==> src/rtl/ifetch_stage.sv <==
// Instruction-fetch stage with IF/ID pipeline register.
// Owns PC, link register, next-PC selection, stall hold, wrong-path flush
// and a sticky stall watchdog.
module ifetch_stage #(
  parameter int unsigned    AW        = 8,
  parameter int unsigned    IW        = 8,
  parameter logic [IW-1:0]  NOP_INS   = 8'h00,
  parameter logic [AW-1:0]  RESET_PC  = 8'h00,
  parameter int unsigned    STALL_MAX = 15
) (
  input  logic          clk,
  input  logic          rst,
  input  logic          pc_en,
  input  logic [1:0]    pc_sec,
  input  logic [AW-1:0] br_target,
  input  logic          lr_we,
  input  logic [AW-1:0] lr_din,
  output logic [AW-1:0] imem_addr,
  input  logic [IW-1:0] imem_data,
  output logic [IW-1:0] id_ins,
  output logic [AW-1:0] id_pc1,
  output logic          id_valid,
  output logic          kill_id,
  output logic [AW-1:0] lr_out,
  output logic          stall_err
);

  localparam int unsigned CW = 8;
  localparam logic [CW-1:0] CNT_SAT = '1;

  logic [AW-1:0] pc;
  logic [AW-1:0] pc_plus1;
  logic [CW-1:0] stall_cnt;
  logic          redirect;

  logic [AW-1:0] pc_n;
  logic [IW-1:0] ins_n;
  logic [AW-1:0] pc1_n;
  logic          valid_n;
  logic [AW-1:0] lr_n;
  logic [CW-1:0] cnt_n;
  logic          err_n;

  assign pc_plus1  = pc + AW'(1);
  assign imem_addr = pc;

  // Only 01 (branch) and 10 (return) redirect; 11 behaves as sequential.
  assign redirect = (pc_sec == 2'b01) || (pc_sec == 2'b10);
  assign kill_id  = redirect;

  // Next-state selection: redirect beats stall beats advance.
  always_comb begin
    pc_n    = pc;
    ins_n   = id_ins;
    pc1_n   = id_pc1;
    valid_n = id_valid;
    cnt_n   = stall_cnt;
    err_n   = stall_err;
    lr_n    = lr_we ? lr_din : lr_out;

    if (redirect) begin
      // Return reads the link register before any same-cycle write lands.
      pc_n    = (pc_sec == 2'b01) ? br_target : lr_out;
      ins_n   = NOP_INS;
      pc1_n   = '0;
      valid_n = 1'b0;
      cnt_n   = '0;
    end else if (!pc_en) begin
      cnt_n = (stall_cnt == CNT_SAT) ? stall_cnt : stall_cnt + CW'(1);
      if (cnt_n >= CW'(STALL_MAX)) begin
        err_n = 1'b1;
      end
    end else begin
      pc_n    = pc_plus1;
      ins_n   = imem_data;
      pc1_n   = pc_plus1;
      valid_n = 1'b1;
      cnt_n   = '0;
    end
  end

  // Fetch-stage state register with asynchronous active-low reset.
  always_ff @(posedge clk or negedge rst) begin
    if (!rst) begin
      pc        <= RESET_PC;
      id_ins    <= NOP_INS;
      id_pc1    <= '0;
      id_valid  <= 1'b0;
      lr_out    <= '0;
      stall_cnt <= '0;
      stall_err <= 1'b0;
    end else begin
      pc        <= pc_n;
      id_ins    <= ins_n;
      id_pc1    <= pc1_n;
      id_valid  <= valid_n;
      lr_out    <= lr_n;
      stall_cnt <= cnt_n;
      stall_err <= err_n;
    end
  end

endmodule

==> config.mk <==
export PLATFORM = asap7
export DESIGN_NAME = ifetch_stage
export DESIGN_NICKNAME = d
export VERILOG_FILES = /design/src/rtl/ifetch_stage.sv
export SDC_FILE = /design/constraint.sdc
export NUM_CORES = 1
export LEC_CHECK = 0
export ABC_AREA = 1
export BUFFER_PORTS_ARGS = -buffer_cell BUFx2_ASAP7_75t_R
export CAP_MARGIN = 20
export CORE_MARGIN = 1
export CORE_UTILIZATION = 48
export CORNER = BC
export DETAILED_ROUTE_END_ITERATION = 10
export HOLD_SLACK_MARGIN = 5.0
export PLACE_DENSITY = 0.84
export SYNTH_ARGS = -nofsm -noshare
export SYNTH_HDL_FRONTEND = slang
export SYNTH_SLANG_ARGS = --single-unit
==> constraint.sdc <==
# times in ps, capacitances in fF
create_clock -name clk -period 190 [get_ports clk]
set_clock_uncertainty 20 [all_clocks]
set_input_delay 19 -clock clk [delete_from_list [all_inputs] [get_ports clk]]
set_output_delay 19 -clock clk [all_outputs]
set_load 1 [all_outputs]
==> asap7_excerpts/config.mk <==
# From asap7/config.mk (excerpt)
# A value set with ?= is a default, which the design's own settings replace.
export DONT_USE_CELLS          = *x1p*_ASAP7* *xp*_ASAP7*
export DONT_USE_CELLS          += SDF* ICG*
export PLACE_DENSITY ?= 0.60
export MIN_ROUTING_LAYER       ?= M2
export MIN_CLK_ROUTING_LAYER   ?= M4
export MAX_ROUTING_LAYER       ?= M7
==> asap7_excerpts/tech.lef <==
# From asap7/lef/asap7_tech_1x_201209.lef (excerpt)
LAYER M2
  TYPE ROUTING ;
  DIRECTION HORIZONTAL ;
  WIDTH 0.018 ;
  PITCH 0.045 0.036 ;
END M2
LAYER M3
  TYPE ROUTING ;
  DIRECTION VERTICAL ;
  PITCH 0.036 ;
  WIDTH 0.018 ;
END M3
LAYER M4
  TYPE ROUTING ;
  DIRECTION HORIZONTAL ;
  PITCH 0.048 ;
  WIDTH 0.024 ;
END M4
LAYER M5
  TYPE ROUTING ;
  DIRECTION VERTICAL ;
  PITCH 0.048 ;
  WIDTH 0.024 ;
END M5
LAYER M6
  TYPE ROUTING ;
  DIRECTION HORIZONTAL ;
  PITCH 0.064 ;
  WIDTH 0.032 ;
END M6
LAYER M7
  TYPE ROUTING ;
  DIRECTION VERTICAL ;
  PITCH 0.064 ;
  WIDTH 0.032 ;
  TYPE ROUTING ;
  DIRECTION VERTICAL ;
END M7
# From asap7/lef/asap7sc7p5t_28_R_1x_220121a.lef (excerpt)
SITE asap7sc7p5t
  CLASS CORE ;
  SIZE 0.054 BY 0.270 ;
END asap7sc7p5t
==> asap7_excerpts/setRC.tcl <==
# From asap7/setRC.tcl (excerpt)
# Resistance in kohm and capacitance in fF, per um of wire. Final timing uses extracted values instead.
set_layer_rc -layer M2 -resistance 4.62311E-02 -capacitance 1.84542E-01
set_layer_rc -layer M3 -resistance 3.63251E-02 -capacitance 1.53955E-01
set_layer_rc -layer M4 -resistance 2.03083E-02 -capacitance 1.89434E-01
set_layer_rc -layer M5 -resistance 1.93005E-02 -capacitance 1.71593E-01
set_layer_rc -layer M6 -resistance 1.18619E-02 -capacitance 1.76146E-01
set_layer_rc -layer M7 -resistance 1.25311E-02 -capacitance 1.47030E-01
set_wire_rc -signal -resistance 3.23151E-02 -capacitance 1.73323E-01
set_wire_rc -clock -resistance 5.13971E-02 -capacitance 1.44549E-01
==> asap7_excerpts/cells.lib <==
/* Excerpt of the cell library that the flow read, with its values unchanged. It holds, for a
   selection of cell families, the type with the most instances after synthesis (run 1). It also
   covers part of the worst setup path after layout (run 1). Delay tables are given for some arcs of
   that path, cut to the rows and columns near its slews and loads. The other tables are samples,
   cut to their first index points. All files have the units and conditions of the first. Other
   cells, attributes and tables are omitted. */
/* asap7/lib/NLDM/asap7sc7p5t_AO_RVT_FF_nldm_211120.lib.gz */
library (asap7sc7p5t_AO_RVT_FF_nldm_211120) {
  delay_model : table_lookup;
  capacitive_load_unit (1,ff);
  leakage_power_unit : "1pW";
  time_unit : "1ps";
  voltage_unit : "1V";
  input_threshold_pct_fall : 50;
  input_threshold_pct_rise : 50;
  nom_temperature : 0;
  nom_voltage : 0.77;
  output_threshold_pct_fall : 50;
  output_threshold_pct_rise : 50;
  slew_lower_threshold_pct_fall : 10;
  slew_lower_threshold_pct_rise : 10;
  slew_upper_threshold_pct_fall : 90;
  slew_upper_threshold_pct_rise : 90;
  operating_conditions (PVT_0P77V_0C) {
    process : 1;
    temperature : 0;
    voltage : 0.77;
  }
  lu_table_template (delay_template_7x7_x1) {
    variable_1 : input_net_transition;
    variable_2 : total_output_net_capacitance;
  }
  cell (AO21x1_ASAP7_75t_R) {
    area : 0.08748;
    leakage_power () {
      value : 82.0151;
    }
    pin (Y) {
      direction : output;
      function : "(A1 * A2) + (B)";
      max_capacitance : 46.08;
    }
    pin (A1) {
      direction : input;
      capacitance : 0.620008;
    }
    pin (A2) {
      direction : input;
      capacitance : 0.634173;
    }
    pin (B) {
      direction : input;
      capacitance : 0.634463;
    }
  }
  cell (AOI21x1_ASAP7_75t_R) {
    area : 0.11664;
    pin (Y) {
      direction : output;
      function : "(!A1 * !B) + (!A2 * !B)";
      max_capacitance : 23.04;
      timing () {
        related_pin : "A2";
        timing_sense : negative_unate;
        timing_type : combinational;
        cell_rise (delay_template_7x7_x1) {
          index_1 ("5, 10");
          index_2 ("0.72, 1.44");
          values ( \
            "7.57595, 9.43794", \
            "8.77546, 10.6628" \
          );
        }
      }
    }
    pin (A1) {
      direction : input;
      capacitance : 1.23979;
    }
    pin (A2) {
      direction : input;
      capacitance : 1.08977;
    }
    pin (B) {
      direction : input;
      capacitance : 1.24162;
    }
  }
}
/* asap7/lib/NLDM/asap7sc7p5t_INVBUF_RVT_FF_nldm_220122.lib.gz */
library (asap7sc7p5t_INVBUF_RVT_FF_nldm_211120) {
  cell (INVx1_ASAP7_75t_R) {
    area : 0.04374;
    leakage_power () {
      value : 32.6162;
    }
    pin (Y) {
      direction : output;
      function : "!A";
      max_capacitance : 46.08;
    }
    pin (A) {
      direction : input;
      capacitance : 0.683716;
    }
  }
}
/* asap7/lib/NLDM/asap7sc7p5t_SIMPLE_RVT_FF_nldm_211120.lib.gz */
library (asap7sc7p5t_SIMPLE_RVT_FF_nldm_250407) {
  lu_table_template (delay_template_7x7) {
    variable_1 : input_net_transition;
    variable_2 : total_output_net_capacitance;
  }
  cell (NAND3x2_ASAP7_75t_R) {
    area : 0.2916;
    pin (Y) {
      direction : output;
      function : "(!A) + (!B) + (!C)";
      max_capacitance : 92.16;
      timing () {
        related_pin : "A";
        timing_sense : negative_unate;
        timing_type : combinational;
        cell_rise (delay_template_7x7) {
          index_1 ("10, 20");
          index_2 ("2.88, 5.76");
          values ( \
            "11.1313, 15.2641", \
            "14.1875, 18.5609" \
          );
        }
      }
    }
    pin (A) {
      direction : input;
      capacitance : 2.8911;
    }
    pin (B) {
      direction : input;
      capacitance : 2.82094;
    }
    pin (C) {
      direction : input;
      capacitance : 2.6173;
    }
  }
  cell (NOR2x1_ASAP7_75t_R) {
    area : 0.08748;
    cell_leakage_power : 45.8729;
    leakage_power () {
      value : 45.8729;
    }
    pin (Y) {
      direction : output;
      function : "(!A * !B)";
      max_capacitance : 46.08;
    }
    pin (A) {
      direction : input;
      capacitance : 1.08944;
    }
    pin (B) {
      direction : input;
      capacitance : 1.10419;
    }
  }
  cell (NOR3x1_ASAP7_75t_R) {
    area : 0.16038;
    pin (Y) {
      direction : output;
      function : "(!A * !B * !C)";
      max_capacitance : 46.08;
      timing () {
        related_pin : "A";
        timing_sense : negative_unate;
        timing_type : combinational;
        cell_fall (delay_template_7x7) {
          index_1 ("20, 40, 80");
          index_2 ("1.44, 2.88, 5.76");
          values ( \
            "12.4951, 16.6124, 23.555", \
            "15.8204, 21.1635, 29.624", \
            "20.3551, 27.2455, 38.3558" \
          );
        }
      }
    }
    pin (A) {
      direction : input;
      capacitance : 1.43523;
    }
    pin (B) {
      direction : input;
      capacitance : 1.39649;
    }
    pin (C) {
      direction : input;
      capacitance : 1.3572;
    }
  }
  cell (XOR2x2_ASAP7_75t_R) {
    area : 0.16038;
    pin (Y) {
      direction : output;
      function : "(A * !B) + (!A * B)";
      max_capacitance : 92.16;
      timing () {
        related_pin : "A";
        timing_sense : non_unate;
        timing_type : combinational;
        cell_rise (delay_template_7x7) {
          index_1 ("20, 40");
          index_2 ("1.44, 2.88, 5.76");
          values ( \
            "27.5547, 30.1879, 34.6614", \
            "31.3886, 34.001, 38.463" \
          );
        }
      }
    }
    pin (A) {
      direction : input;
      capacitance : 0.995826;
    }
    pin (B) {
      direction : input;
      capacitance : 1.08174;
    }
  }
}
/* asap7/lib/NLDM/asap7sc7p5t_SEQ_RVT_FF_nldm_220123.lib */
library (asap7sc7p5t_SEQ_RVT_FF_nldm_220123) {
  power_lut_template (passive_power_template_7x1) {
    variable_1 : input_transition_time;
  }
  cell (DFFASRHQNx1_ASAP7_75t_R) {
    area : 0.37908;
    leakage_power () {
      value : 190.671;
    }
    pin (QN) {
      direction : output;
      function : "IQN";
      max_capacitance : 46.08;
    }
    pin (CLK) {
      direction : input;
      capacitance : 0.503152;
      internal_power () {
        when : "(!D * !RESETN * !SETN * !QN)";
        rise_power (passive_power_template_7x1) {
          index_1 ("5, 10");
          values ( \
            "0.3345, 0.32966" \
          );
        }
      }
    }
    pin (D) {
      direction : input;
      capacitance : 0.623429;
    }
    pin (RESETN) {
      direction : input;
      capacitance : 0.802909;
    }
    pin (SETN) {
      direction : input;
      capacitance : 1.16446;
    }
    ff (IQN,IQNN) {
      clear : "!SETN";
      clocked_on : "CLK";
      next_state : "!D";
      preset : "!RESETN";
    }
  }
}
# Cells and area after synthesis (run 1), for the excerpt's cell types
[synth_cell_usage]
columns = ["cell", "count", "total_area_um2"]
rows = [
  ["DFFASRHQNx1", 42, 15.921],
  ["INVx1", 38, 1.662],
  ["AO21x1", 18, 1.575],
  ["NOR2x1", 16, 1.400],
  ["AOI21x1", 8, 0.933],
  ["XOR2x2", 5, 0.802],
  ["NOR3x1", 1, 0.160],
  ["other types (23)", 80, 9.492],
  ["total", 208, 31.945],
]

# Worst setup path after layout (run 1), arc by arc
# Extracted parasitics: loads include the wires, and delays are computed at the effective capacitance, not at the whole load.
[layout_path_start]
path_kind = "reg2reg"
launch_clock_arrival_ps = 41.5
[layout_arcs]
columns = ["cell", "pins", "edge_in_out", "wire_delay_in_ps", "in_slew_ps", "fanout", "load_fF", "cell_delay_ps", "out_arrival_ps"]
rows = [
  ["DFFASRHQNx1", "CLK->QN", "rise->rise", 0.0, 32.0, 2, 2.88, 52.8, 94.3],
  ["NOR2x2", "A->Y", "rise->fall", 0.2, 27.6, 2, 3.77, 15.7, 110.3],
  ["NAND3x2", "A->Y", "fall->rise", 0.2, 17.9, 4, 4.97, 16.4, 126.9],
  ["NOR3x1", "A->Y", "rise->fall", 0.9, 25.8, 3, 3.49, 19.4, 147.2],
  ["XOR2x2", "A->Y", "fall->rise", 0.3, 30.8, 1, 2.25, 31.1, 178.5],
  ["NAND2x2", "B->Y", "rise->fall", 0.1, 11.7, 2, 2.32, 7.7, 186.3],
  ["AOI21x1", "A2->Y", "fall->rise", 0.1, 9.8, 1, 0.84, 9.0, 195.5],
]
[layout_capture]
arrival_ps = 195.6
required_ps = 197.8
path_slack_ps = 2.2

==> reports/metrics.sh, run 1 <==
PLACE_CONGESTION=0.562
MAX_STAGE_DELAY_PS=53
NUMPLACEDINSTANCES=376
SLEW_HEADROOM_PCT=52.3
CRITPATHBUFINV=0
SYNTHESIS.YOSYS.WARNINGS=1
DR_WL_M4_UM=85
LAYOUT.NETS=454
NUMCTSBUFFERS=5
GRT_FIRST_PASS_WIRELENGTH_UM=1260
TOTAL_GRT_OVERFLOW=0
FLOORPLAN.DIE_AREA_UM2=103
HALF_PERIMETER_WIRE_LENGTH_AFTER_PLACEMENT_UM=489
TOTAL_LEAKAGE_POWER_nW=23.1
POST-ROUTE-WORST-SETUP-SLACK_PS=2.20
SYNTH_TOP_AREA_SHARE_PCT=49.8
IO-PIN-COUNT=65
TIMING_HOLD_VIOLATIONS_FINAL=0
ROUTE.VIAS.TOTAL=2713
CPLARGESTDELAYFAMILY='simple AND/OR/NAND/NOR gates'
M2_ROUTED_LENGTH_UM=237
FIN_SETUP_TNS_PS=0
FINAL_PERIOD_MINUS_WORST_SETUP_SLACK_PS=188
ROUTED_WL_UM=768
CRITICAL_PATH_CELL_BY_CELL='NOR2x2, NAND3x2, NOR3x1, XOR2x2, NAND2x2, AOI21x1'
DRT_ITER0_MARKERS=53
PRECTSSETUPSLACK_PS=5.84
WORSTSETUPENDPOINTTYPE='flop'
TIMING.FMAX_MHz=5320
COUNT_OF_MAX_CAP_CONSTRAINT_VIOLATIONS=0
DRT_PASS1_ITERATIONS=4
MAXIMUM_NUMBER_OF_PINS_ON_ONE_NET_BEFORE_GLOBAL_ROUTE_REPAIR=43
WORST-PATH-MAX-FANOUT=4
START_KIND='flop'
CRITICALPATHCATEGORY='reg2reg'
CRIT_SLOWEST_CELL='DFFASRHQNx1_ASAP7_75t_R'
RUN_STATUS='complete, no violations'
CLK_ROOT_BUFFER_CELL='BUFx2_ASAP7_75t_R'
SYNTH_CELLS=208
DATA_REQUIRED_CRITICAL_PATH_PS=198
ARRIVAL_TIME_AT_THE_WORST_ENDPOINT_PS=196
PORT-BUFFER-COUNT=64
CTS_MAX_LEVEL=2
DIE_WIDTH_UM=10.2
FIRST_GLOBAL_VIAS=2735
AREA_GROWTH_SYNTH_TO_FINISH_PCT=52.5
VIASPERCELL=5.62
DRC_MARKERS=0
DIEHEIGHT_UM=10.2
SYNTH_CELL_TYPE_COUNT=30
REGAREA_UM2=15.9
FLOORPLAN.INITIALDENSITY_PCT=50.4
FINAL.HOLD.WORST_SLACK_PS=6.66
WIRE_PER_INST_UM=1.59
SYN-MEAN-INSTANCE-AREA_UM2=0.154
POST_SYNTH_INSTANCE_AREA_UM2=31.9
VDD_DROP_MAX_mV=4.08
MULTI_INPUT_COMB_AREA_UM2=13.4
TRITONCTS='done'
NUM_ANTENNA_CELLS=0
HOLD_PATH_CLASS='in2reg'
NETLIST.TOP_CELL.BY_AREA='DFFASRHQNx1_ASAP7_75t_R'
CTS.CLK_SLEW.WORST_PATHS_PS=32
FINAL-INSTANCE-COUNT-EXCL-FILL=483
TIGHTESTPINTRANSITION_PS=153
POSTSYNTHREGISTERBITS=42
GRT_SETUP_UNREPAIRED='yes'
CORE.ROWCOUNT=29
SETUP_VIOLATIONS=0
FRACTION_OF_LAYOUT_CELLS_WITH_A_SIZE_SUFFIX_ABOVE_1_PCT=53.2
CLOCK_SINK_COUNT=42
FIN_CRIT_SH_PCT=98.8
TOP_LAYER_USED='M5'
CTS_BUFFER_DEPTH=2
PWR_DENSITY_CELL_nW_PER_UM2=16300
SYNTHTOPCELLSBYAREA='DFFASRHQNx1_ASAP7_75t_R, INVx1_ASAP7_75t_R, AO21x1_ASAP7_75t_R, NOR2x1_ASAP7_75t_R, AO22x2_ASAP7_75t_R'
SEQ_AREA_FRAC_SYNTH_PCT=49.8
GLOBAL_ROUTE.USAGE.TOTAL_PCT=9.69
FINAL-MAX-SLEW-VIOLATION-COUNT=0
AREA_INSIDE_THE_CORE_BOUNDARY_UM2=63.4
M3_LENGTH_UM=425
FILLER_CELL_COUNT=287
ROUTE.ANTENNA.REMAINING_NETS=0
INSERTION_DELAY_PS=42
[routing by layer]
metal  up-vias  GRT usage, %
M6           0             0
M4          29          4.75
M5           0          1.89
M1        1062             -
M3         161          22.4
M7           -             0
M2        1461          17.8
[logic make-up (layout without fill, tap and decap cells)]
kind of cell,Yosys count,in the layout,synth area share [%]
other cells,1,42,0.137
buf+inv,52,228,9.08
flops,42,42,49.8
simple gates,44,44,14.3
xor+xnor,5,5,2.51
compound gates,64,64,24.1
[repair_timing]
item / in CTS / in global routing
gates resized for setup: 0 / 3
hold buffers: 97 / 0
setup buffers: 0 / 2
hold endpoints to repair: 74 / 0
setup endpoints to repair: 0 / 6
[area by class of cell]
| class | instances | area share [%] |
|---|---|---|
| clock inverter | 3 | 0.509 |
| tap | 58 | 3.47 |
| timing repair buffer | 176 | 27.1 |
| sequential | 42 | 32.7 |
| clock buffer | 5 | 0.748 |
| tie | 42 | 3.77 |
| inverter | 44 | 4.25 |
| multi-input combinational | 113 | 27.5 |
[placed cells by master (no fill, tap or decap)]
| cell | synthesis | routed |
|---|---|---|
| DFFASRHQNx1_ASAP7_75t_R | 42 | 42 |
| TIEHIx1_ASAP7_75t_R | 1 | 42 |
| AOI221x1_ASAP7_75t_R | 5 | 5 |
| AOI21x1_ASAP7_75t_R | 8 | 8 |
| OAI21x1_ASAP7_75t_R | 7 | 7 |
| AND3x1_ASAP7_75t_R | 4 | 4 |
| NOR2x2_ASAP7_75t_R | 5 | 5 |
| BUFx3_ASAP7_75t_R | 4 | 14 |
| AO22x2_ASAP7_75t_R | 8 | 8 |
| NOR3x1_ASAP7_75t_R | 1 | 1 |
| NAND2x1_ASAP7_75t_R | 7 | 6 |
| INVx1_ASAP7_75t_R | 38 | 38 |
| NOR2x1_ASAP7_75t_R | 16 | 16 |
| OR3x1_ASAP7_75t_R | 1 | 1 |
| BUFx6f_ASAP7_75t_R | 0 | 2 |
| XOR2x2_ASAP7_75t_R | 5 | 5 |
| INVx6_ASAP7_75t_R | 1 | 1 |
| OR4x1_ASAP7_75t_R | 1 | 1 |
| OA22x2_ASAP7_75t_R | 1 | 1 |
| NAND3x1_ASAP7_75t_R | 3 | 1 |
| AO21x1_ASAP7_75t_R | 18 | 18 |
| NAND2x2_ASAP7_75t_R | 0 | 1 |
| BUFx2_ASAP7_75t_R | 3 | 165 |
| OA21x2_ASAP7_75t_R | 8 | 8 |
| AND2x4_ASAP7_75t_R | 2 | 2 |
| NAND3x2_ASAP7_75t_R | 0 | 2 |
| AO22x1_ASAP7_75t_R | 3 | 3 |
| AND4x1_ASAP7_75t_R | 1 | 1 |
| AO21x2_ASAP7_75t_R | 1 | 1 |
| AOI22x1_ASAP7_75t_R | 5 | 5 |
| INVx3_ASAP7_75t_R | 0 | 2 |
| AND2x2_ASAP7_75t_R | 3 | 3 |
| INVx2_ASAP7_75t_R | 5 | 5 |
| INVx5_ASAP7_75t_R | 0 | 1 |
[synth_stat cells]
cell type and count:
TIEHIx1_ASAP7_75t_R 1, OAI21x1_ASAP7_75t_R 7, AND2x2_ASAP7_75t_R 3, AND4x1_ASAP7_75t_R 1, OR4x1_ASAP7_75t_R 1, NOR2x2_ASAP7_75t_R 5
AO22x2_ASAP7_75t_R 8, BUFx12f_ASAP7_75t_R 1, BUFx2_ASAP7_75t_R 3, AO22x1_ASAP7_75t_R 3, BUFx3_ASAP7_75t_R 4, NOR3x1_ASAP7_75t_R 1
OA22x2_ASAP7_75t_R 1, AO21x2_ASAP7_75t_R 1, NOR2x1_ASAP7_75t_R 16, NAND2x1_ASAP7_75t_R 7, AOI22x1_ASAP7_75t_R 5, AOI21x1_ASAP7_75t_R 8
OR3x1_ASAP7_75t_R 1, OA21x2_ASAP7_75t_R 8, AOI221x1_ASAP7_75t_R 5, NAND3x1_ASAP7_75t_R 3, XOR2x2_ASAP7_75t_R 5, INVx6_ASAP7_75t_R 1
AND3x1_ASAP7_75t_R 4, INVx2_ASAP7_75t_R 5, AO21x1_ASAP7_75t_R 18, AND2x4_ASAP7_75t_R 2, DFFASRHQNx1_ASAP7_75t_R 42, INVx1_ASAP7_75t_R 38
[sequential cells by signal (all words and copies together) (netlist names)]
| signal | flops |
|---|---|
| id_ins | 8 |
| id_pc1 | 8 |
| id_valid | 1 |
| imem_addr | 8 |
| lr_out | 8 |
| stall_cnt | 8 |
| stall_err | 1 |
[report_power, final]
part           switching [mW]  total (mW)  leakage (nW)  internal, mW
Clock                   0.122       0.169         0.397        0.0469
Sequential             0.0263       0.315          4.64         0.289
Combinational           0.152       0.311          18.0         0.159
[worst min-delay path, cell delays in order]
cell	delay, ps
BUFx2_ASAP7_75t_R	10
BUFx2_ASAP7_75t_R	12
BUFx2_ASAP7_75t_R	14
AO21x1_ASAP7_75t_R	14
BUFx2_ASAP7_75t_R	13
[path summary, 6_finish.rpt]
kind	from	cells after the start	slack, ps	end
min in group asynchronous	rst	4	7	id_pc1[3]
max	imem_addr[1]	6	2	imem_addr[6]
min reg2reg	id_pc1[1]	1	20	id_pc1[1]
max reg2reg	imem_addr[1]	6	2	imem_addr[6]
min	pc_en	5	7	id_pc1[2]
max in group asynchronous	rst	4	103	id_ins[3]
[per-stage QoR]
step                      power (mW)  utilization (%)  instance area (um2)
final                          0.795             76.8                 48.7
after global placement         0.566             64.1                 40.6
after global routing           0.820             76.8                 48.7
after floorplan                0.485                -                 33.9
after detailed placement       0.570             64.1                 40.6
after CTS                      0.787             76.2                 48.3
No activity file was read; power rests on OpenSTA's default activity.
==> run 2, diff against run 1 <==
==> config.mk (replaced) <==
export PLATFORM = asap7
export DESIGN_NAME = ifetch_stage
export DESIGN_NICKNAME = d
export VERILOG_FILES = /design/src/rtl/ifetch_stage.sv
export SDC_FILE = /design/constraint.sdc
export NUM_CORES = 1
export LEC_CHECK = 0
export BUFFER_PORTS_ARGS = -buffer_cell BUFx2_ASAP7_75t_R
export CAP_MARGIN = 20
export CORE_MARGIN = 1
export CORE_UTILIZATION = 49
export CORNER = BC
export DETAILED_ROUTE_END_ITERATION = 10
export HOLD_SLACK_MARGIN = 5.0
export PLACE_DENSITY = 0.85
export SYNTH_ARGS = -nofsm -noshare
export SYNTH_HDL_FRONTEND = slang
export SYNTH_SLANG_ARGS = --single-unit
==> reports/metrics.sh, run 2 <==
RUN_STATUS='complete, no violations'
IO-PIN-COUNT=65  # unchanged
PWR_DENSITY_CELL_nW_PER_UM2=17400  # +6.9%
NETLIST.TOP_CELL.BY_AREA='DFFASRHQNx1_ASAP7_75t_R'
SETUP_VIOLATIONS=0  # unchanged
NUMPLACEDINSTANCES=410  # +9.0%
CRITICALPATHCATEGORY='reg2reg'
CORE.ROWCOUNT=30  # +3.4%
COMB_POWER_SHARE_PCT=38.1  # -1.0 points
FIN_CRIT_SH_PCT=98.1  # -0.78 points
YOSYS_MOST_USED_DFF='DFFASRHQNx1_ASAP7_75t_R'
COUNT_OF_MAX_CAP_CONSTRAINT_VIOLATIONS=0  # unchanged
NUMCTSBUFFERS=5  # unchanged
PLACE_CONGESTION=0.550  # -2.1%
GRT_FIRST_PASS_WIRELENGTH_UM=1210  # -3.7%
AREA_INSIDE_THE_CORE_BOUNDARY_UM2=66.9  # +5.5%
VDD_DROP_MAX_mV=4.63  # +14%
POSTSYNTHREGISTERBITS=42  # unchanged
CTS_MAX_LEVEL=2  # unchanged
FINAL_PERIOD_MINUS_WORST_SETUP_SLACK_PS=186  # -1.48 ps
START_KIND='flop'
SEQUENTIALPOWERSHARE_PCT=37.3  # -2.4 points
SYNTHTOPCELLSBYAREA='DFFASRHQNx1_ASAP7_75t_R, OA211x2_ASAP7_75t_R, INVx1_ASAP7_75t_R, NAND2x1_ASAP7_75t_R, AO21x1_ASAP7_75t_R'
GRT_SETUP_UNREPAIRED='no'
SYNTH_CELLS=244  # +17%
ROUTE.ANTENNA.REMAINING_NETS=0  # unchanged
CTS_BUFFER_DEPTH=2  # unchanged
TRITONCTS='done'
INTERNAL_POWER_CONTRIBUTION_mW=0.569  # +15%
POWER.SWITCHING_mW=0.276  # -7.9%
SYNTH_TOP_AREA_SHARE_PCT=47.0  # -2.9 points
ARRIVAL_TIME_AT_THE_WORST_ENDPOINT_PS=192  # -4 ps
TOTAL_GRT_OVERFLOW=0  # unchanged
TIMING.FMAX_MHz=5370  # +0.79%
SWITCHING_SHARE_PCT=32.7  # -5.0 points
CLK_ROOT_BUFFER_CELL='BUFx2_ASAP7_75t_R'
POST-ROUTE-WORST-SETUP-SLACK_PS=3.68  # +1.48 ps
FRACTION_OF_LAYOUT_CELLS_WITH_A_SIZE_SUFFIX_ABOVE_1_PCT=50.7  # -2.5 points
YOSYSMOSTFREQUENTCELL='INVx1_ASAP7_75t_R'
ROUTED_WL_UM=735  # -4.3%
SYNTH_CELL_TYPE_COUNT=31  # +3.3%
INSERTION_DELAY_PS=39  # -3 ps
TOTAL_LEAKAGE_POWER_nW=23.5  # +1.8%
TIMING_HOLD_VIOLATIONS_FINAL=0  # unchanged
STDCELL_AREA_UM2=48.4  # -0.57%
CRITICAL_PATH_CELL_BY_CELL='OR5x1, OR3x2, OA211x2, AOI221x1'
SLEW_HEADROOM_PCT=58.1  # +5.8 points
SEQ_AREA_FRAC_SYNTH_PCT=47.0  # -2.9 points
FLOORPLAN.DIE_AREA_UM2=106  # +3.2%
DIE_WIDTH_UM=10.3  # +1.6%
TIGHTESTPINTRANSITION_PS=134  # -18.6 ps
SYNTHESIS.YOSYS.WARNINGS=1  # unchanged
MAXIMUM_NUMBER_OF_PINS_ON_ONE_NET_BEFORE_GLOBAL_ROUTE_REPAIR=43  # unchanged
AREA_GROWTH_SYNTH_TO_FINISH_PCT=42.9
FINAL-MAX-SLEW-VIOLATION-COUNT=0  # unchanged
DRT_ITER0_MARKERS=67  # +26%
WIRE_PER_INST_UM=1.49  # -6.0%
P_CLK_SHARE_PCT=24.7  # +3.4 points
DIEHEIGHT_UM=10.3  # +1.6%
VIASPERCELL=5.91  # +5.3%
HOLD_PATH_CLASS='in2async'
CRIT_SLOWEST_CELL='DFFASRHQNx1_ASAP7_75t_R'
LAYOUT.NETS=461  # +1.5%
PLACED_AREA_UM2=42.2  # +3.8%
MAX_STAGE_DELAY_PS=47  # -5 ps
CLOCK_SINK_COUNT=42  # unchanged
CELL_TYPES_WITH_THE_HIGHEST_COUNTS_AFTER_SYNTHESIS='INVx1_ASAP7_75t_R, DFFASRHQNx1_ASAP7_75t_R, OA211x2_ASAP7_75t_R'
ROUTE.VIAS.TOTAL=2909  # +7.2%
MOST_COMMON_CELL_AFTER_LAYOUT_FILL_AND_TAPS_ASIDE='BUFx2_ASAP7_75t_R'
DATA_REQUIRED_CRITICAL_PATH_PS=196  # -2 ps
LAYOUT.CELLS.MOST_COMMON_LIST='BUFx2_ASAP7_75t_R, INVx1_ASAP7_75t_R, DFFASRHQNx1_ASAP7_75t_R, TIEHIx1_ASAP7_75t_R, OA211x2_ASAP7_75t_R'
DRT_PASS1_ITERATIONS=4  # unchanged
FIRST_GLOBAL_VIAS=2760  # +0.91%
WORSTSETUPENDPOINTTYPE='flop'
NUM_ANTENNA_CELLS=0  # unchanged
DRC_MARKERS=0  # unchanged
FILLER_CELL_COUNT=361  # +26%
FINAL-INSTANCE-COUNT-EXCL-FILL=492  # +1.9%
GLOBAL_ROUTE.USAGE.TOTAL_PCT=8.58  # -1.1 points
PRECTSSETUPSLACK_PS=8.00  # +2.17 ps
FLOORPLAN.INITIALDENSITY_PCT=50.7  # +0.28 points
SYN-MEAN-INSTANCE-AREA_UM2=0.139  # -9.5%
ASYNCSETRESETFLOPFRACSYNTH_PCT=100  # unchanged
CTS.CLK_SLEW.WORST_PATHS_PS=29  # -3 ps
POST_SYNTH_INSTANCE_AREA_UM2=33.9  # +6.1%
WORST-PATH-MAX-FANOUT=5  # +1
HALF_PERIMETER_WIRE_LENGTH_AFTER_PLACEMENT_UM=517  # +5.8%
PORT-BUFFER-COUNT=64  # unchanged
-- run 2: cell types whose count changed after synthesis, moves of 6 or more --
cell	delta
AO22x2_ASAP7_75t_R	-8
BUFx2_ASAP7_75t_R	+6
INVx1_ASAP7_75t_R	+6
NAND2x1_ASAP7_75t_R	+13
OA211x2_ASAP7_75t_R	+22
OA21x2_ASAP7_75t_R	+7
OR3x1_ASAP7_75t_R	+6
-- run 2: final timing paths --
check / start / slack, ps / end / cells after the start
min: rst / 5 / stall_cnt[1] / 3
min reg2reg: stall_cnt[7] / 26 / stall_cnt[7] / 1
max in group asynchronous: rst / 119 / id_pc1[6] / 3
min in group clk: pc_sec[1] / 7 / imem_addr[7] / 4
max reg2reg: imem_addr[3] / 4 / imem_addr[7] / 4
max: imem_addr[3] / 4 / imem_addr[7] / 4
-- run 2: area by class of cell --
type / count / area, um2 / share of cell area [%]
Tap cell: 60 / 1.75 / 3.61
Tie cell: 42 / 1.84 / 3.79
Timing Repair Buffer: 154 / 11.5 / 23.8
Sequential cell: 42 / 15.9 / 32.9
Inverter: 44 / 1.92 / 3.97
Multi-Input combinational cell: 142 / 14.6 / 30.2
Clock buffer: 8 / 0.846 / 1.75
-- run 2: worst max-delay path, delay by kind of cell (launching register included) --
family          cells  cell delay, ps
simple gates        2              65
flops               1              47
compound gates      2              39
-- run 2: cell families after synthesis --
kind of cell | after synthesis | synth area share, %
other | 1 | 0.129
XOR/XNOR | 5 | 2.37
buffers and inverters | 59 | 9.76
flip-flops | 42 | 47.0
AND/OR/NAND/NOR | 65 | 17.3
AO/OA/AOI/OAI | 72 | 23.5
-- run 2: repair_timing --
action	4_1_cts	5_1_grt
hold buffers	73	0
endpoints found under the setup margin	0	1
endpoints found under the hold margin	67	0
resized for setup	0	0
setup buffers	0	1
-- run 2: per-layer routing --
metal | vias up | global-route usage [%] | wire length (um) | share of wire (%)
M1 | 1139 | - | - | -
M2 | 1564 | 18.2 | 268 | 36
M3 | 175 | 17.7 | 363 | 49
M4 | 31 | 2.88 | 70 | 9.5
M5 | 0 | 3.00 | 32 | 4.4
M6 | 0 | 0 | 0 | 0
M7 | - | 0 | 0 | 0
-- run 2: power by group through the flow --
stage	clock (mW)	combinational, mW	sequential (mW)
finish	0.208	0.322	0.315
global route	0.217	0.336	0.317
CTS	0.210	0.320	0.315
detailed placement	0	0.280	0.323
global placement	0	0.278	0.321
floorplan	0	0.189	0.324
-- run 2: through the flow --
| step | setup TNS [ps] | util (%) | power (mW) | hold WS, ps |
|---|---|---|---|---|
| 2_1_floorplan | -44.3 | - | 0.513 | -17.9 |
| 3_3_place_gp | 0 | 63.0 | 0.599 | 12.9 |
| 3_5_place_dp | 0 | 63.0 | 0.603 | 13.2 |
| 4_1_cts | 0 | 72.2 | 0.845 | 5.48 |
| 5_1_grt | 0 | 72.4 | 0.871 | 5.78 |
| 6_report | 0 | 72.4 | 0.845 | 5.13 |
==> run 3, diff against run 2 <==
--- a/config.mk
+++ b/config.mk
@@ -11,7 +11,7 @@
 export CORE_UTILIZATION = 49
 export CORNER = BC
 export DETAILED_ROUTE_END_ITERATION = 10
-export HOLD_SLACK_MARGIN = 5.0
+export HOLD_SLACK_MARGIN = 10.0
 export PLACE_DENSITY = 0.85
 export SYNTH_ARGS = -nofsm -noshare
 export SYNTH_HDL_FRONTEND = slang
==> reports/metrics.sh, run 3 (same netlist as run 2, synthesis figures left out) <==
DRT_ITER0_MARKERS=61  # -9.0%
FLOORPLAN.DIE_AREA_UM2=106  # unchanged
START_KIND='flop'
CPLARGESTDELAYFAMILY='simple AND/OR/NAND/NOR gates'
PLACED_AREA_UM2=42.2  # unchanged
TRITONCTS='done'
AREA_INSIDE_THE_CORE_BOUNDARY_UM2=66.9  # unchanged
NUMCTSBUFFERS=5  # unchanged
PLACE_CONGESTION=0.550  # unchanged
AREA_GROWTH_SYNTH_TO_FINISH_PCT=45.0
CTS_BUFFER_DEPTH=2  # unchanged
GRT_FIRST_PASS_WIRELENGTH_UM=1230  # +1.4%
DIE_WIDTH_UM=10.3  # unchanged
VIASPERCELL=5.83  # -1.3%
ARRIVAL_TIME_AT_THE_WORST_ENDPOINT_PS=192  # about the same
COMB_POWER_SHARE_PCT=38.6  # +0.5 points
GRT_SETUP_UNREPAIRED='no'
WIRE_PER_INST_UM=1.46  # -2.0%
IO-PIN-COUNT=65  # unchanged
CRIT_SLOWEST_CELL='DFFASRHQNx1_ASAP7_75t_R'
TOTAL_LEAKAGE_POWER_nW=23.9  # +1.8%
ROUTE.ANTENNA.REMAINING_NETS=0  # unchanged
CRITICALPATHCATEGORY='reg2reg'
FINAL_PERIOD_MINUS_WORST_SETUP_SLACK_PS=186  # +0.126 ps
NUM_ANTENNA_CELLS=0  # unchanged
LAYOUT.NETS=471  # +2.2%
CORE.ROWCOUNT=30  # unchanged
DRT_PASS1_ITERATIONS=4  # unchanged
TIMING.FMAX_MHz=5360  # about the same
SWITCHING_SHARE_PCT=32.6  # -0.10 points
CLOCK_SINK_COUNT=42  # unchanged
TOTAL_POWER_mW=0.852  # +0.78%
MOST_COMMON_CELL_AFTER_LAYOUT_FILL_AND_TAPS_ASIDE='BUFx2_ASAP7_75t_R'
PORT-BUFFER-COUNT=64  # unchanged
FINAL-MAX-SLEW-VIOLATION-COUNT=0  # unchanged
FIN_SETUP_TNS_PS=0  # unchanged
CTS.CLK_SLEW.WORST_PATHS_PS=29  # about the same
P_CLK_SHARE_PCT=24.4  # -0.3 points
GLOBAL_ROUTE.USAGE.TOTAL_PCT=8.65  # +0.073 points
FINAL.HOLD.WORST_SLACK_PS=11.8  # +6.71 ps
DRC_MARKERS=0  # unchanged
ROUTE.VIAS.TOTAL=2929  # +0.69%
HOLD_PATH_CLASS='in2reg'
DIEHEIGHT_UM=10.3  # unchanged
PWR_DENSITY_CELL_nW_PER_UM2=17300  # -0.72%
MAXIMUM_NUMBER_OF_PINS_ON_ONE_NET_BEFORE_GLOBAL_ROUTE_REPAIR=43  # unchanged
CTS_MAX_LEVEL=2  # unchanged
COUNT_OF_MAX_CAP_CONSTRAINT_VIOLATIONS=0  # unchanged
WORST-PATH-MAX-FANOUT=5  # unchanged
RUN_STATUS='complete, no violations'
INTERNAL_POWER_CONTRIBUTION_mW=0.574  # +0.93%
CRITICAL_PATH_CELL_BY_CELL='OR5x1, OR3x2, OA211x2, AOI221x1'
TIMING_HOLD_VIOLATIONS_FINAL=0  # unchanged
ROUTED_WL_UM=735  # unchanged
SLEW_HEADROOM_PCT=58.5  # +0.38 points
FINAL-INSTANCE-COUNT-EXCL-FILL=502  # +2.0%
DATA_REQUIRED_CRITICAL_PATH_PS=196  # about the same
HALF_PERIMETER_WIRE_LENGTH_AFTER_PLACEMENT_UM=517  # unchanged
SETUP_VIOLATIONS=0  # unchanged
TIGHTESTPINTRANSITION_PS=133  # -1.20 ps
SEQUENTIALPOWERSHARE_PCT=37.0  # -0.3 points
FLOORPLAN.INITIALDENSITY_PCT=50.7  # unchanged
NUMPLACEDINSTANCES=410  # unchanged
INSERTION_DELAY_PS=39  # about the same
CLK_ROOT_BUFFER_CELL='BUFx2_ASAP7_75t_R'
STDCELL_AREA_UM2=49.2  # +1.5%
TOTAL_GRT_OVERFLOW=0  # unchanged
FIN_CRIT_SH_PCT=98.1  # about the same
FIRST_GLOBAL_VIAS=2813  # +1.9%
VDD_DROP_MAX_mV=4.67  # +0.93%
LAYOUT.CELLS.MOST_COMMON_LIST='BUFx2_ASAP7_75t_R, INVx1_ASAP7_75t_R, DFFASRHQNx1_ASAP7_75t_R, TIEHIx1_ASAP7_75t_R, OA211x2_ASAP7_75t_R'
CRITPATHBUFINV=0  # unchanged
WORSTSETUPENDPOINTTYPE='flop'
POWER.SWITCHING_mW=0.277  # +0.46%
FRACTION_OF_LAYOUT_CELLS_WITH_A_SIZE_SUFFIX_ABOVE_1_PCT=51.8  # +1.1 points
MAX_STAGE_DELAY_PS=48  # about the same
==> run 3: cell count changes in the layout (fill, tap and decap cells not counted), sizes merged <==
| cell | previous run | this run |
|---|---|---|
| BUF | 162 | 172 |
==> run 3: power by group through the flow <==
stage | Sequential, mW | Combinational [mW] | Clock (mW)
2_1_floorplan | 0.324 | 0.189 | 0
3_3_place_gp | 0.321 | 0.278 | 0
3_5_place_dp | 0.323 | 0.280 | 0
4_1_cts | 0.315 | 0.327 | 0.210
5_1_grt | 0.317 | 0.344 | 0.217
6_report | 0.315 | 0.329 | 0.208
==> run 3: stage by stage <==
| step | util, % | setup slack (ps) |
|---|---|---|
| after floorplan | - | -18.1 |
| after global placement | 63.0 | 10.1 |
| after detailed placement | 63.0 | 8.00 |
| after CTS | 73.3 | 2.88 |
| after global routing | 73.5 | 0.748 |
| final | 73.5 | 3.56 |
==> run 3: per-layer routing <==
layer	up-vias	routed length [um]	global-route usage, %
M2	1563	267	18.4
M7	-	0	0
M1	1159	-	-
M4	31	68	2.77
M6	0	0	0
M5	0	32	3.00
M3	176	367	18.0
==> run 3: cell type report <==
type | count | area, um2
multi-input combinational | 142 | 14.6
tie | 42 | 1.84
tap | 60 | 1.75
fill | 345 | 17.8
clock buffer | 8 | 0.846
sequential | 42 | 15.9
inverter | 44 | 1.92
timing repair buffer | 164 | 12.3
==> run 3: final timing paths <==
| path | cells past startpoint | end | slack [ps] | start |
|---|---|---|---|---|
| worst max-delay path | 4 | imem_addr[7] | 4 | imem_addr[3] |
| worst min-delay path | 5 | imem_addr[4] | 12 | br_target[4] |
| worst max register to register | 4 | imem_addr[7] | 4 | imem_addr[3] |
| worst min register to register | 1 | stall_cnt[7] | 26 | stall_cnt[7] |
| max in group asynchronous | 4 | id_pc1[6] | 108 | rst |
| min in group asynchronous | 4 | stall_cnt[1] | 16 | rst |
==> run 3: tightest hold or removal path, stage by stage <==
cell,delay (ps)
BUFx2_ASAP7_75t_R,10
BUFx2_ASAP7_75t_R,12
AO21x1_ASAP7_75t_R,13
AO221x1_ASAP7_75t_R,18
OA21x2_ASAP7_75t_R,12
==> run 3: what timing repair did <==
action / 4_1_cts / 5_1_grt
hold endpoints to repair: 72 / 0
hold buffers: 83 / 0
gates resized for setup: 0 / 0
setup buffers: 0 / 1
setup endpoints to repair: 0 / 1
